[src/rtl/phase_sequencer.sv]
`default_nettype none
// ============================================================================
// Module   : phase_sequencer
// Purpose  : Round-robin phase controller. It enables NUM_PHASES datapath
//            modules (Y-matrix update, write, integrate, ...) one at a time
//            in a fixed cyclic order. It advances on the done pulse of the
//            active phase, counts full cycles and reports completion and
//            protocol errors. It owns the bus-control enables.
// Revision : 1.0 - initial release
//
// Optional build macro:
//   PHASE_WATCHDOG_EN - per-phase watchdog. If a phase runs in_timeoutLimit
//                       cycles without an advance, op_timeout is set and the
//                       sequence is abandoned. Without the macro op_timeout
//                       is tied low and in_timeoutLimit is ignored.
//
// Ports:
//   clock           in   1           system clock
//   reset           in   1           synchronous reset, active low
//   soft_rst        in   1           synchronous soft reset; keeps error flags
//   in_start        in   1           start pulse, accepted only when idle
//   in_numIter      in   ITER_W      full cycles to run (0 = forever)
//   in_doneFlags    in   NUM_PHASES  per-phase done pulses
//   in_timeoutLimit in   TO_W        watchdog limit in cycles (0 = off)
//   op_phaseEnable  out  NUM_PHASES  one-hot phase enables
//   op_phaseIdx     out  IDX_W       index of the active phase
//   op_iterCount    out  ITER_W      completed full cycles
//   op_busy         out  1           sequence running
//   op_seqDone      out  1           one-cycle completion pulse
//   op_protocolErr  out  1           sticky unexpected-done flag
//   op_timeout      out  1           sticky watchdog flag
// ============================================================================
module phase_sequencer #(
  parameter int NUM_PHASES  = 3,
  parameter int START_PHASE = 0,
  parameter int ITER_W      = 8,
  parameter int TO_W        = 16,
  parameter int IDX_W       = $clog2(NUM_PHASES)
) (
  input  logic                  clock,
  input  logic                  reset,
  input  logic                  soft_rst,
  input  logic                  in_start,
  input  logic [ITER_W-1:0]     in_numIter,
  input  logic [NUM_PHASES-1:0] in_doneFlags,
  input  logic [TO_W-1:0]       in_timeoutLimit,
  output logic [NUM_PHASES-1:0] op_phaseEnable,
  output logic [IDX_W-1:0]      op_phaseIdx,
  output logic [ITER_W-1:0]     op_iterCount,
  output logic                  op_busy,
  output logic                  op_seqDone,
  output logic                  op_protocolErr,
  output logic                  op_timeout
);

  // --------------------------------------------------------------------------
  // Constants
  // --------------------------------------------------------------------------
  localparam logic [1:0] c_st_idle   = 2'd0;
  localparam logic [1:0] c_st_run    = 2'd1;
  localparam logic [1:0] c_st_finish = 2'd2;

  localparam logic [IDX_W-1:0]      c_start_idx = IDX_W'(START_PHASE);
  localparam logic [IDX_W-1:0]      c_last_idx  = IDX_W'(NUM_PHASES - 1);
  localparam logic [NUM_PHASES-1:0] c_one       = NUM_PHASES'(1);

  // --------------------------------------------------------------------------
  // State and registers
  // --------------------------------------------------------------------------
  logic [1:0]                  state_q,    state_d;
  logic [IDX_W-1:0]            idx_q,      idx_d;
  logic [ITER_W-1:0]           iter_q,     iter_d;
  logic [ITER_W-1:0]           limit_q,    limit_d;
  logic [NUM_PHASES-1:0]       en_q,       en_d;
  logic                        busy_q,     busy_d;
  logic                        seq_q,      seq_d;
  logic                        perr_q,     perr_d;
  logic                        tout_q,     tout_d;
  // Phase that was active in the previous cycle, valid only right after an
  // advance; its done bit is forgiven for one cycle (two-cycle done pulses).
  logic [IDX_W-1:0]            prev_idx_q, prev_idx_d;
  logic                        mask_vld_q, mask_vld_d;
  // Per-phase count of consecutive high done cycles, saturating at 2.
  logic [NUM_PHASES-1:0][1:0]  hold_q,     hold_d;

  // --------------------------------------------------------------------------
  // Combinational helpers
  // --------------------------------------------------------------------------
  logic [NUM_PHASES-1:0]       w_active_oh;
  logic [NUM_PHASES-1:0]       w_mask_oh;
  logic [NUM_PHASES-1:0]       w_long;
  logic [NUM_PHASES-1:0][1:0]  w_hold_upd;
  logic                        w_advance;
  logic                        w_stray;
  logic                        w_wrap;
  logic                        w_finish;
  logic                        w_wd_expire;
  logic [IDX_W-1:0]            w_idx_next;
  logic [ITER_W-1:0]           w_iter_inc;

  assign w_active_oh = c_one << idx_q;
  assign w_mask_oh   = mask_vld_q ? (c_one << prev_idx_q) : '0;
  assign w_advance   = (state_q == c_st_run) && (|(in_doneFlags & w_active_oh));
  // Any done bit that is neither the active phase nor the forgiven one.
  assign w_stray     = |(in_doneFlags & ~w_active_oh & ~w_mask_oh);
  assign w_idx_next  = (idx_q == c_last_idx) ? '0 : idx_q + IDX_W'(1);
  assign w_wrap      = w_advance && (idx_q == c_last_idx);
  assign w_iter_inc  = iter_q + ITER_W'(1);
  assign w_finish    = w_wrap && (limit_q != '0) && (w_iter_inc == limit_q);

  generate
    for (genvar gi = 0; gi < NUM_PHASES; gi++) begin : g_hold
      // A third consecutive high cycle on any done bit is a protocol error.
      assign w_long[gi]     = in_doneFlags[gi] && (hold_q[gi] == 2'd2);
      assign w_hold_upd[gi] = !in_doneFlags[gi]     ? 2'd0 :
                              (hold_q[gi] == 2'd2)  ? 2'd2 :
                                                      hold_q[gi] + 2'd1;
    end
  endgenerate

  // --------------------------------------------------------------------------
  // Watchdog
  // --------------------------------------------------------------------------
`ifdef PHASE_WATCHDOG_EN
  logic [TO_W-1:0] wd_q, wd_d;

  // The counter holds the number of RUN cycles spent in the current phase
  // minus one, so reaching limit-1 with no advance means limit cycles elapsed.
  assign w_wd_expire = (state_q == c_st_run) && !w_advance &&
                       (in_timeoutLimit != '0) &&
                       (wd_q == in_timeoutLimit - TO_W'(1));

  always_comb begin
    wd_d = wd_q;
    if (soft_rst) begin
      wd_d = '0;
    end else if ((state_q == c_st_idle) && in_start) begin
      wd_d = '0;
    end else if (state_q == c_st_run) begin
      wd_d = w_advance ? '0 : wd_q + TO_W'(1);
    end
  end

  always_ff @(posedge clock) begin
    if (!reset) begin
      wd_q <= '0;
    end else begin
      wd_q <= wd_d;
    end
  end
`else
  logic w_unused_to;

  assign w_wd_expire = 1'b0;
  assign w_unused_to = ^in_timeoutLimit;
`endif

  // --------------------------------------------------------------------------
  // State register
  // --------------------------------------------------------------------------
  always_ff @(posedge clock) begin
    if (!reset) begin
      state_q    <= c_st_idle;
      idx_q      <= c_start_idx;
      iter_q     <= '0;
      limit_q    <= '0;
      en_q       <= '0;
      busy_q     <= 1'b0;
      seq_q      <= 1'b0;
      perr_q     <= 1'b0;
      tout_q     <= 1'b0;
      prev_idx_q <= c_start_idx;
      mask_vld_q <= 1'b0;
      hold_q     <= '0;
    end else begin
      state_q    <= state_d;
      idx_q      <= idx_d;
      iter_q     <= iter_d;
      limit_q    <= limit_d;
      en_q       <= en_d;
      busy_q     <= busy_d;
      seq_q      <= seq_d;
      perr_q     <= perr_d;
      tout_q     <= tout_d;
      prev_idx_q <= prev_idx_d;
      mask_vld_q <= mask_vld_d;
      hold_q     <= hold_d;
    end
  end

  // --------------------------------------------------------------------------
  // Next-state logic
  // --------------------------------------------------------------------------
  always_comb begin
    state_d    = state_q;
    idx_d      = idx_q;
    iter_d     = iter_q;
    limit_d    = limit_q;
    perr_d     = perr_q;
    tout_d     = tout_q;
    prev_idx_d = idx_q;
    mask_vld_d = 1'b0;
    hold_d     = '0;

    if (soft_rst) begin
      // Error flags deliberately survive a soft reset.
      state_d = c_st_idle;
      idx_d   = c_start_idx;
      iter_d  = '0;
    end else begin
      case (state_q)
        c_st_idle: begin
          if (in_start) begin
            state_d = c_st_run;
            idx_d   = c_start_idx;
            iter_d  = '0;
            limit_d = in_numIter;
          end
        end

        c_st_run: begin
          hold_d = w_hold_upd;
          if (w_stray || (|w_long)) begin
            perr_d = 1'b1;
          end
          if (w_advance) begin
            idx_d      = w_idx_next;
            mask_vld_d = 1'b1;
            if (w_wrap) begin
              iter_d = w_iter_inc;
              if (w_finish) begin
                state_d = c_st_finish;
              end
            end
          end else if (w_wd_expire) begin
            // Abandon the sequence; no completion pulse is issued.
            tout_d  = 1'b1;
            state_d = c_st_idle;
          end
        end

        c_st_finish: begin
          state_d = c_st_idle;
        end

        default: begin
          state_d = c_st_idle;
        end
      endcase
    end
  end

  // --------------------------------------------------------------------------
  // Output logic (decoded from the next state so outputs come from flops)
  // --------------------------------------------------------------------------
  always_comb begin
    en_d   = '0;
    busy_d = 1'b0;
    seq_d  = 1'b0;
    case (state_d)
      c_st_run: begin
        en_d   = c_one << idx_d;
        busy_d = 1'b1;
      end
      c_st_finish: begin
        seq_d = 1'b1;
      end
      default: begin
        en_d = '0;
      end
    endcase
  end

  assign op_phaseEnable = en_q;
  assign op_phaseIdx    = idx_q;
  assign op_iterCount   = iter_q;
  assign op_busy        = busy_q;
  assign op_seqDone     = seq_q;
  assign op_protocolErr = perr_q;
  assign op_timeout     = tout_q;

endmodule
`default_nettype wire

[config.mk]
export PLATFORM = asap7
export DESIGN_NAME = phase_sequencer
export DESIGN_NICKNAME = d
export VERILOG_FILES = /design/src/rtl/phase_sequencer.sv
export SDC_FILE = /design/constraint.sdc
export NUM_CORES = 1
export LEC_CHECK = 0
export BUFFER_PORTS_ARGS = -buffer_cell BUFx2_ASAP7_75t_R
export CAP_MARGIN = 40
export CORE_MARGIN = 1
export CORE_UTILIZATION = 40
export CORNER = BC
export DETAILED_ROUTE_END_ITERATION = 8
export GPL_TIMING_DRIVEN = 0
export PLACE_DENSITY = 0.72
export SLEW_MARGIN = 20
export SYNTH_ARGS = -nofsm -noshare
export SYNTH_HDL_FRONTEND = slang
export SYNTH_SLANG_ARGS = --single-unit
[constraint.sdc]
# times in ps, capacitances in fF
create_clock -name clock -period 530 [get_ports clock]
set_clock_uncertainty 5 [all_clocks]
set_input_delay 53 -clock clock [delete_from_list [all_inputs] [get_ports clock]]
set_output_delay 53 -clock clock [all_outputs]
set_load 0.5 [all_outputs]
==> results.tsv, run 1 <==
metric	value	unit
cts_tree	built	
r2r_slack	303	ps
die-width	10.02	um
yosysWarnings	1	
wl_m2	190	um
timing.final.crit_share	42.90	%
period_minus_slack	227.4	ps
die_h	10.02	um
nNetsFinal	272	
rr_worst_depth	6	
synth_area_per_cell	0.1262	sq um
grt_setup_unrepaired	no	
cp-start-kind	flop	
cts_buffer_depth	2	
gr-total-overflow	0	
holdCritStartpoint	in_doneFlags[1]	
wl_m4	41	um
h-tree-depth	2	
drt_pass1_iterations	3	
final_cells	300	
synth_seq_cells	33	
critPathMaxFanout	8	
vias_per_cell	6.283	
p_leak	18.91	nW
powerDensity	5817	mW/mm^2
max_freq	4398	MHz
syn_nets	235	
path_clk_slew	24	ps
num_vias	1885	
hold_ws	21.93	ps
holdPathEnd	hold_q[3]	
post_drt_wl_per_cell	1.580	um
final_antenna_net_count	0	
layout_common_cells	BUFx2 (41), DFFHQNx1 (33), INVx1 (28)	
tightest_slew	51.32	ps
post_cts_resize_count	0	
drive_gt1_share	40.50	%
initial_core_util	41.15	%
place_hpwl	362.3	um
relSlewSlack	83.96	%
io_buffers	30	
synth_cells	204	
grt_pass1_wl	780	um
ios	48	
cts_setup_buffers	0	
wl_m3	222	um
finalSetupViolCount	0	
synth_seq_area_share	37.37	%
core_area	62.58	sq um
holdCritPathClass	primary input to flop	
rows	29	
grt_pass1_vias	1809	
status	finished clean	
track_usage	6.093	%
syn2layout_area_growth	17.50	%
tns	0	ps
insertion_delay	37	ps
numCtsBuffers	5	
syn_area	25.75	sq um
drc	0	
gp_congestion	0.5076	
ctsHoldBuffers	0	
worstReg2RegEnd	state_q[1]	
drt-total-wl	474	um
cts_root_buf	BUFx2	
min_path_cells	2	
max_cap_violations	0	
critPathCaptureType	flop	
synth_cell_types	34	
drt_iter0_markers	59	
worstSetupPathType	flop to flop	
arrival	251	ps
grt_max_degree	11	
ir_worst_vdd	1426	uV
clock_sinks	33	
crit_required	553	ps
antenna-diode-count	0	
place_inst	292	
hold_viol	0	
layout_commonest_cell	BUFx2	
r2r_start	op_iterCount[1]	
dieArea	100.5	sq um
final_max_slew_viol_count	0	
==> cells in the mapped netlist, drive strengths merged <==
| library cell | n | share of area [%] |
|---|---|---|
| AND2 | 15 | 5.1 |
| AND3 | 12 | 4.1 |
| AND4 | 7 | 2.8 |
| AND5 | 2 | 0.91 |
| AO21 | 19 | 6.5 |
| AO22 | 1 | 0.51 |
| AO221 | 1 | 0.57 |
| AO32 | 5 | 2.3 |
| AO33 | 1 | 0.57 |
| AOI21 | 2 | 0.91 |
| AOI22 | 1 | 0.57 |
| BUF | 6 | 2.0 |
| DFFHQN | 33 | 37 |
| INV | 29 | 5.0 |
| NAND2 | 9 | 3.1 |
| NOR2 | 9 | 3.1 |
| NOR3 | 2 | 1.2 |
| OA21 | 8 | 3.2 |
| OA211 | 10 | 4.5 |
| OA31 | 1 | 0.85 |
| OAI21 | 1 | 0.45 |
| OAI22 | 1 | 0.57 |
| OR2 | 4 | 1.4 |
| OR3 | 5 | 1.7 |
| OR4 | 5 | 2.1 |
| OR5 | 1 | 0.45 |
| TIELO | 1 | 0.17 |
| XNOR2 | 7 | 4.5 |
| XOR2 | 6 | 3.7 |
==> registers in the layout (all words and copies together), names as in the netlist <==
name,flops
op_phaseIdx,2
prev_idx_q,2
limit_q,8
mask_vld_q,1
state_q,2
hold_q,6
op_iterCount,8
op_protocolErr,1
op_phaseEnable,3
==> per-stage QoR <==
step / setup slack (ps) / total power, mW / utilization [%] / cell area, sq um
finish: 302.6 / 0.1760 / 48.35 / 30.25
global route: 296.7 / 0.1815 / 48.35 / 30.25
CTS: 304.1 / 0.1770 / 48.35 / 30.25
detailed placement: 304.8 / 0.1263 / 47.34 / 29.63
global placement: 304.8 / 0.1262 / 47.34 / 29.63
floorplan: 313.8 / 0.1207 / - / 25.75
==> critical path: stages, from the launching register on <==
cell and delay (ps):
DFFHQNx1 55, OR3x1 33, OR4x2 41, NOR2x1 14
XNOR2x2 29, OR4x1 29, NOR3x1 11
==> how the worst max path moves through the flow <==
stage,from,endpoint,cells past startpoint
2_1_floorplan,op_iterCount[1],state_q[1],6
3_3_place_gp,op_iterCount[1],state_q[1],6
3_5_place_dp,op_iterCount[1],state_q[1],6
4_1_cts,op_iterCount[1],state_q[1],6
5_1_grt,op_iterCount[1],state_q[1],6
6_report,op_iterCount[1],state_q[1],6
==> logic make-up after synthesis <==
kind of cell | after synthesis | synth area share [%]
buffers and inverters | 35 | 6.965
DFF | 33 | 37.37
xor gates and xnor gates | 13 | 8.211
other | 1 | 0.1699
AOI/OAI and AO/OA | 51 | 21.40
and+or+nand+nor | 71 | 25.88
==> layout make-up <==
class                           count  area (sq um)
Buffer                              6        0.5103
Clock inverter                      1       0.07290
Clock buffer                        7        0.5540
Timing Repair Buffer               30         2.187
Tap cell                           58         1.691
Fill cell                         330         32.32
Inverter                           29         1.283
Multi-Input combinational cell    135         14.29
Sequential cell                    33         9.623
Tie cell                            1       0.04374
==> power by group <==
group	internal, mW	switching (mW)
Clock	0.0206	0.0329
Sequential	0.0960	0.00233
Combinational	0.0133	0.0108
Total	0.130	0.0460
==> layer usage <==
| metal | global-route usage [%] | vias to the layer above | share of wire (%) |
|---|---|---|---|
| M4 | 2.367 | 24 | 8.6 |
| M1 | - | 777 | - |
| M2 | 13.61 | 994 | 40 |
| M7 | 0 | - | 0 |
| M3 | 11.47 | 90 | 47 |
| M6 | 0 | 0 | 0 |
| M5 | 2.383 | 0 | 4.2 |
No activity file was read; power rests on OpenSTA's default activity.
==> run 2: changes to the inputs <==
--- a/config.mk
+++ b/config.mk
@@ -12,7 +12,7 @@
 export CORNER = BC
 export DETAILED_ROUTE_END_ITERATION = 8
 export GPL_TIMING_DRIVEN = 0
-export PLACE_DENSITY = 0.72
+export PLACE_DENSITY = 0.74
 export SLEW_MARGIN = 20
 export SYNTH_ARGS = -nofsm -noshare
 export SYNTH_HDL_FRONTEND = slang
==> constraint.sdc (replaced) <==
# times in ps, capacitances in fF
create_clock -name clock -period 195 [get_ports clock]
set_clock_uncertainty 5 [all_clocks]
set_input_delay 19.5 -clock clock [delete_from_list [all_inputs] [get_ports clock]]
set_output_delay 19.5 -clock clock [all_outputs]
set_load 0.5 [all_outputs]
==> results.tsv, run 2 (same netlist as run 1, synthesis figures left out) <==
metric	value	unit
final_util	52.05	%
cts_tree	built	
powerDensity	14920	mW/mm^2
grt.m4_usage	2.571	%
tightest_slew	42.87	ps
h-tree-depth	2	
wl_m4	40	um
layout_commonest_cell	BUFx2	
finalPower	485.8	uW
drt_pass1_iterations	3	
io_buffers	30	
holdPathEnd	op_phaseIdx[0]	
layout_common_cells	BUFx2 (54), DFFHQNx1 (30), INVx1 (25)	
antenna-diode-count	0	
violations	setup timing	
die-width	10.02	um
ir_worst_vdd	3348	uV
arrival	235	ps
max_cap_violations	0	
num_vias	1973	
max_freq	4794	MHz
drive_gt1_share	49.06	%
dpl_worst_slack	-25.74	ps
final_antenna_net_count	0	
final_max_slew_viol_count	0	
grt_pass1_wl	805	um
grt.m3_usage	11.66	%
die_h	10.02	um
cts_buffer_depth	2	
rows	29	
worstSetupPathType	flop to flop	
critPathMaxFanout	6	
gp_congestion	0.5091	
drc	0	
nNetsFinal	297	
numCtsBuffers	5	
grt_setup_unrepaired	yes	
wl_m2	199	um
p_leak	21.62	nW
rr_worst_depth	6	
critPathCaptureType	flop	
globalRoute.busiestLayer	M2	
holdCritPathClass	primary input to flop	
crit_required	221	ps
period_minus_slack	208.6	ps
drt_iter0_markers	45	
gr-total-overflow	0	
startpoint	op_iterCount[1]	
post_drt_wl_per_cell	1.502	um
grt_pass1_vias	1844	
status	complete, but fails checks	
ios	48	
min_path_cells	3	
finalSetupViolCount	2	
path_clk_slew	24	ps
cp-start-kind	flop	
clock_sinks	33	
place_hpwl	362.9	um
r2r_slack	-14	ps
r2r_start	op_iterCount[1]	
cts_root_buf	BUFx2	
insertion_delay	38	ps
core_area	62.58	sq um
hold_viol	0	
syn2layout_area_growth	26.50	%
final_cells	325	
grt_max_degree	11	
wl_m3	225	um
initial_core_util	41.15	%
use_m2	13.85	%
vias_per_cell	6.071	
timing.final.crit_share	107.0	%
timing.final.ws_setup	-13.61	ps
holdCritStartpoint	reset	
worstReg2RegEnd	op_phaseEnable[0]	
track_usage	6.281	%
drt-total-wl	488	um
dieArea	100.5	sq um
relSlewSlack	86.60	%
place_inst	292	
run 2: changes by cell type in the layout (fill, tap and decap cells not counted), sizes merged:
cell and delta:
BUF +25
run 2: final cells by class:
type | count | area [sq um]
well taps | 58 | 1.691
flip-flops and latches | 33 | 9.667
multi-input cells | 135 | 14.52
fillers | 331 | 30.01
plain buffers | 6 | 0.5249
inverters | 29 | 1.327
clock buffers | 7 | 0.5540
tie cells | 1 | 0.04374
repair buffers | 55 | 4.170
clock inverters | 1 | 0.07290
run 2: layer usage:
metal / share of wire, % / vias to the layer above
M5: 4.9 / 0
M3: 46 / 99
M2: 41 / 1022
M1: - / 827
M4: 8.2 / 25
M6: 0 / 0
M7: 0 / -
run 2: what timing repair did:
action,CTS,global route
pin swaps,5,4
hold endpoints to repair,14,2
resized for setup,2,5
hold buffers,12,2
setup endpoints to repair,9,10
setup buffers,7,4
run 2: power breakdown:
part / total [mW] / internal [mW] / switching (mW)
combinational: 0.0720 / 0.0407 / 0.0312
sequential: 0.268 / 0.261 / 0.00644
clock: 0.146 / 0.0561 / 0.0903
total: 0.486 / 0.358 / 0.128
run 2: how the worst max path moves through the flow:
stage,cells past startpoint,slack (ps),to
4_1_cts,7,-15,op_phaseEnable[0]
3_3_place_gp,6,-24,op_phaseEnable[0]
5_1_grt,6,-18,op_phaseEnable[0]
3_5_place_dp,6,-26,op_phaseEnable[0]
2_1_floorplan,6,-16,op_phaseEnable[0]
6_report,6,-14,op_phaseEnable[0]
run 2: worst max-delay path, cell delays in order (launching register included):
cell,delay (ps)
DFFHQNx2,53
OR3x1,27
OR4x2,36
NOR2x1,13
XNOR2x2,25
OA31x2,22
AND3x2,20
run 2: per-stage QoR:
step                      cell area, sq um  TNS, ps  hold slack (ps)
after global placement               29.70   -90.59            30.12
after CTS                            32.00   -29.22           0.2020
after floorplan                      25.82   -30.16            13.96
final                                32.57   -26.31            1.822
after detailed placement             29.70   -102.4            30.56
after global routing                 32.57   -38.85           0.5047
==> run 3: changes to the inputs <==
--- a/config.mk
+++ b/config.mk
@@ -7,6 +7,7 @@
 export LEC_CHECK = 0
 export BUFFER_PORTS_ARGS = -buffer_cell BUFx2_ASAP7_75t_R
 export CAP_MARGIN = 40
+export CORE_ASPECT_RATIO = 1.25
 export CORE_MARGIN = 1
 export CORE_UTILIZATION = 40
 export CORNER = BC
==> results.tsv, run 3 (same netlist as run 1, synthesis figures left out) <==
metric	value	unit
switching_share	25.17	%
ios	48	
insertion_delay	38	ps
final_util	53.57	%
grt_pass1_wl	804	um
initial_core_util	41.81	%
nNetsFinal	299	
clock_sinks	33	
seq_area	9.652	sq um
drc	0	
holdCritStartpoint	reset	
nFillCells	348	
cts_buffer_depth	2	
gr-total-overflow	0	
path_delay_family	simple AND/OR/NAND/NOR gates	
gp_congestion	0.5035	
num_vias	2012	
p_leak	21.93	nW
hold_viol	0	
dpl_worst_slack	-26.23	ps
startpoint	op_iterCount[2]	
p_clk_share	32.0	%
h-tree-depth	2	
final_cells	332	
worstSetupPathType	flop to flop	
path_clk_slew	24	ps
status	complete, but fails checks	
grt_max_degree	11	
tightest_slew	42.12	ps
track_usage	6.161	%
cts_tree	built	
critPathCaptureType	flop	
numCtsBuffers	5	
period_minus_slack	208.6	ps
finalSetupViolCount	2	
max_cap_violations	0	
place_inst	298	
p_seq_share	53.5	%
cts_root_buf	BUFx2	
crit_chain	OR3x1 -> OR4x2 -> NOR2x1 -> XNOR2x2 -> OA31x2 -> AND3x2	
slowest_stage	DFFHQNx2	
dieArea	100.7	sq um
p_switching	126.0	uW
r2r_start	op_iterCount[2]	
final_max_slew_viol_count	0	
core_area	61.59	sq um
ir_worst_vdd	3714	uV
timing.final.crit_share	107.0	%
hold_ws	2.648	ps
drt_iter0_markers	39	
vias_per_cell	6.060	
grt_pass1_vias	1897	
io_buffers	30	
place_hpwl	373.5	um
p_int	374.6	uW
placed_area	29.87	sq um
rows	32	
violations	setup timing	
cp-start-kind	flop	
crit_required	219	ps
drive_gt1_share	48.51	%
antenna-diode-count	0	
finalPower	500.6	uW
combPwrFrac	14.6	%
critPathMaxFanout	5	
syn2layout_area_growth	28.14	%
holdCritPathClass	primary input to flop	
max_freq	4793	MHz
arrival	233	ps
layout_common_cells	BUFx2 (53), DFFHQNx1 (31), INVx1 (26)	
layout_commonest_cell	BUFx2	
tns	-22.95	ps
die_h	10.97	um
timing.final.ws_setup	-13.62	ps
crit_path_max_incr_delay	51	ps
grt_setup_unrepaired	yes	
drt-total-wl	494	um
post_drt_wl_per_cell	1.488	um
die-width	9.176	um
final_area	32.99	sq um
relSlewSlack	86.84	%
drt_pass1_iterations	4	
path_buf_inv	0	
final_antenna_net_count	0	
powerDensity	15170	mW/mm^2
multi_input_area	14.52	sq um
## run 3: worst paths after layout
check / end / slack, ps / depth (start not counted)
worst min-delay path: limit_q[7] / 3 / 2
worst max register to register: op_phaseEnable[0] / -14 / 6
worst max-delay path: op_phaseEnable[0] / -14 / 6
worst min register to register: hold_q[4] / 38 / 1
## run 3: layout make-up
class	count	share of cell area (%)
Timing Repair Buffer	57	13.35
Inverter	29	3.977
Tap cell	64	5.656
Clock buffer	6	1.812
Multi-Input combinational cell	135	44.01
Buffer	6	1.591
Clock inverter	1	0.2209
Sequential cell	33	29.25
Tie cell	1	0.1326
## run 3: repair_timing
item / in CTS / in global routing
endpoints found under the hold margin: 14 / 2
hold buffers: 12 / 2
resized for setup: 2 / 3
pin swaps: 6 / 5
setup endpoints to repair: 9 / 7
setup buffers: 8 / 5
## run 3: power groups by stage
stage | clock (mW) | combinational (mW) | sequential, mW
after floorplan | 0 | 0.0515 | 0.277
after global placement | 0 | 0.0653 | 0.278
after detailed placement | 0 | 0.0655 | 0.278
after CTS | 0.161 | 0.0712 | 0.268
after global routing | 0.167 | 0.0760 | 0.268
final | 0.160 | 0.0730 | 0.268
## run 3: metal layers
| layer | GRT usage [%] | wire length, um | part of all wire (%) |
|---|---|---|---|
| M4 | 2.068 | 37 | 7.5 |
| M5 | 2.172 | 16 | 3.2 |
| M2 | 11.55 | 178 | 36 |
| M7 | 0 | 0 | 0 |
| M6 | 0 | 0 | 0 |
| M3 | 13.87 | 261 | 53 |
## run 3: worst register-to-register path, delay by kind of cell (launching register included)
family          cells  stage delay (ps)
compound gates      1               23
simple gates        4               97
flops               1               51
xor+xnor            1               25
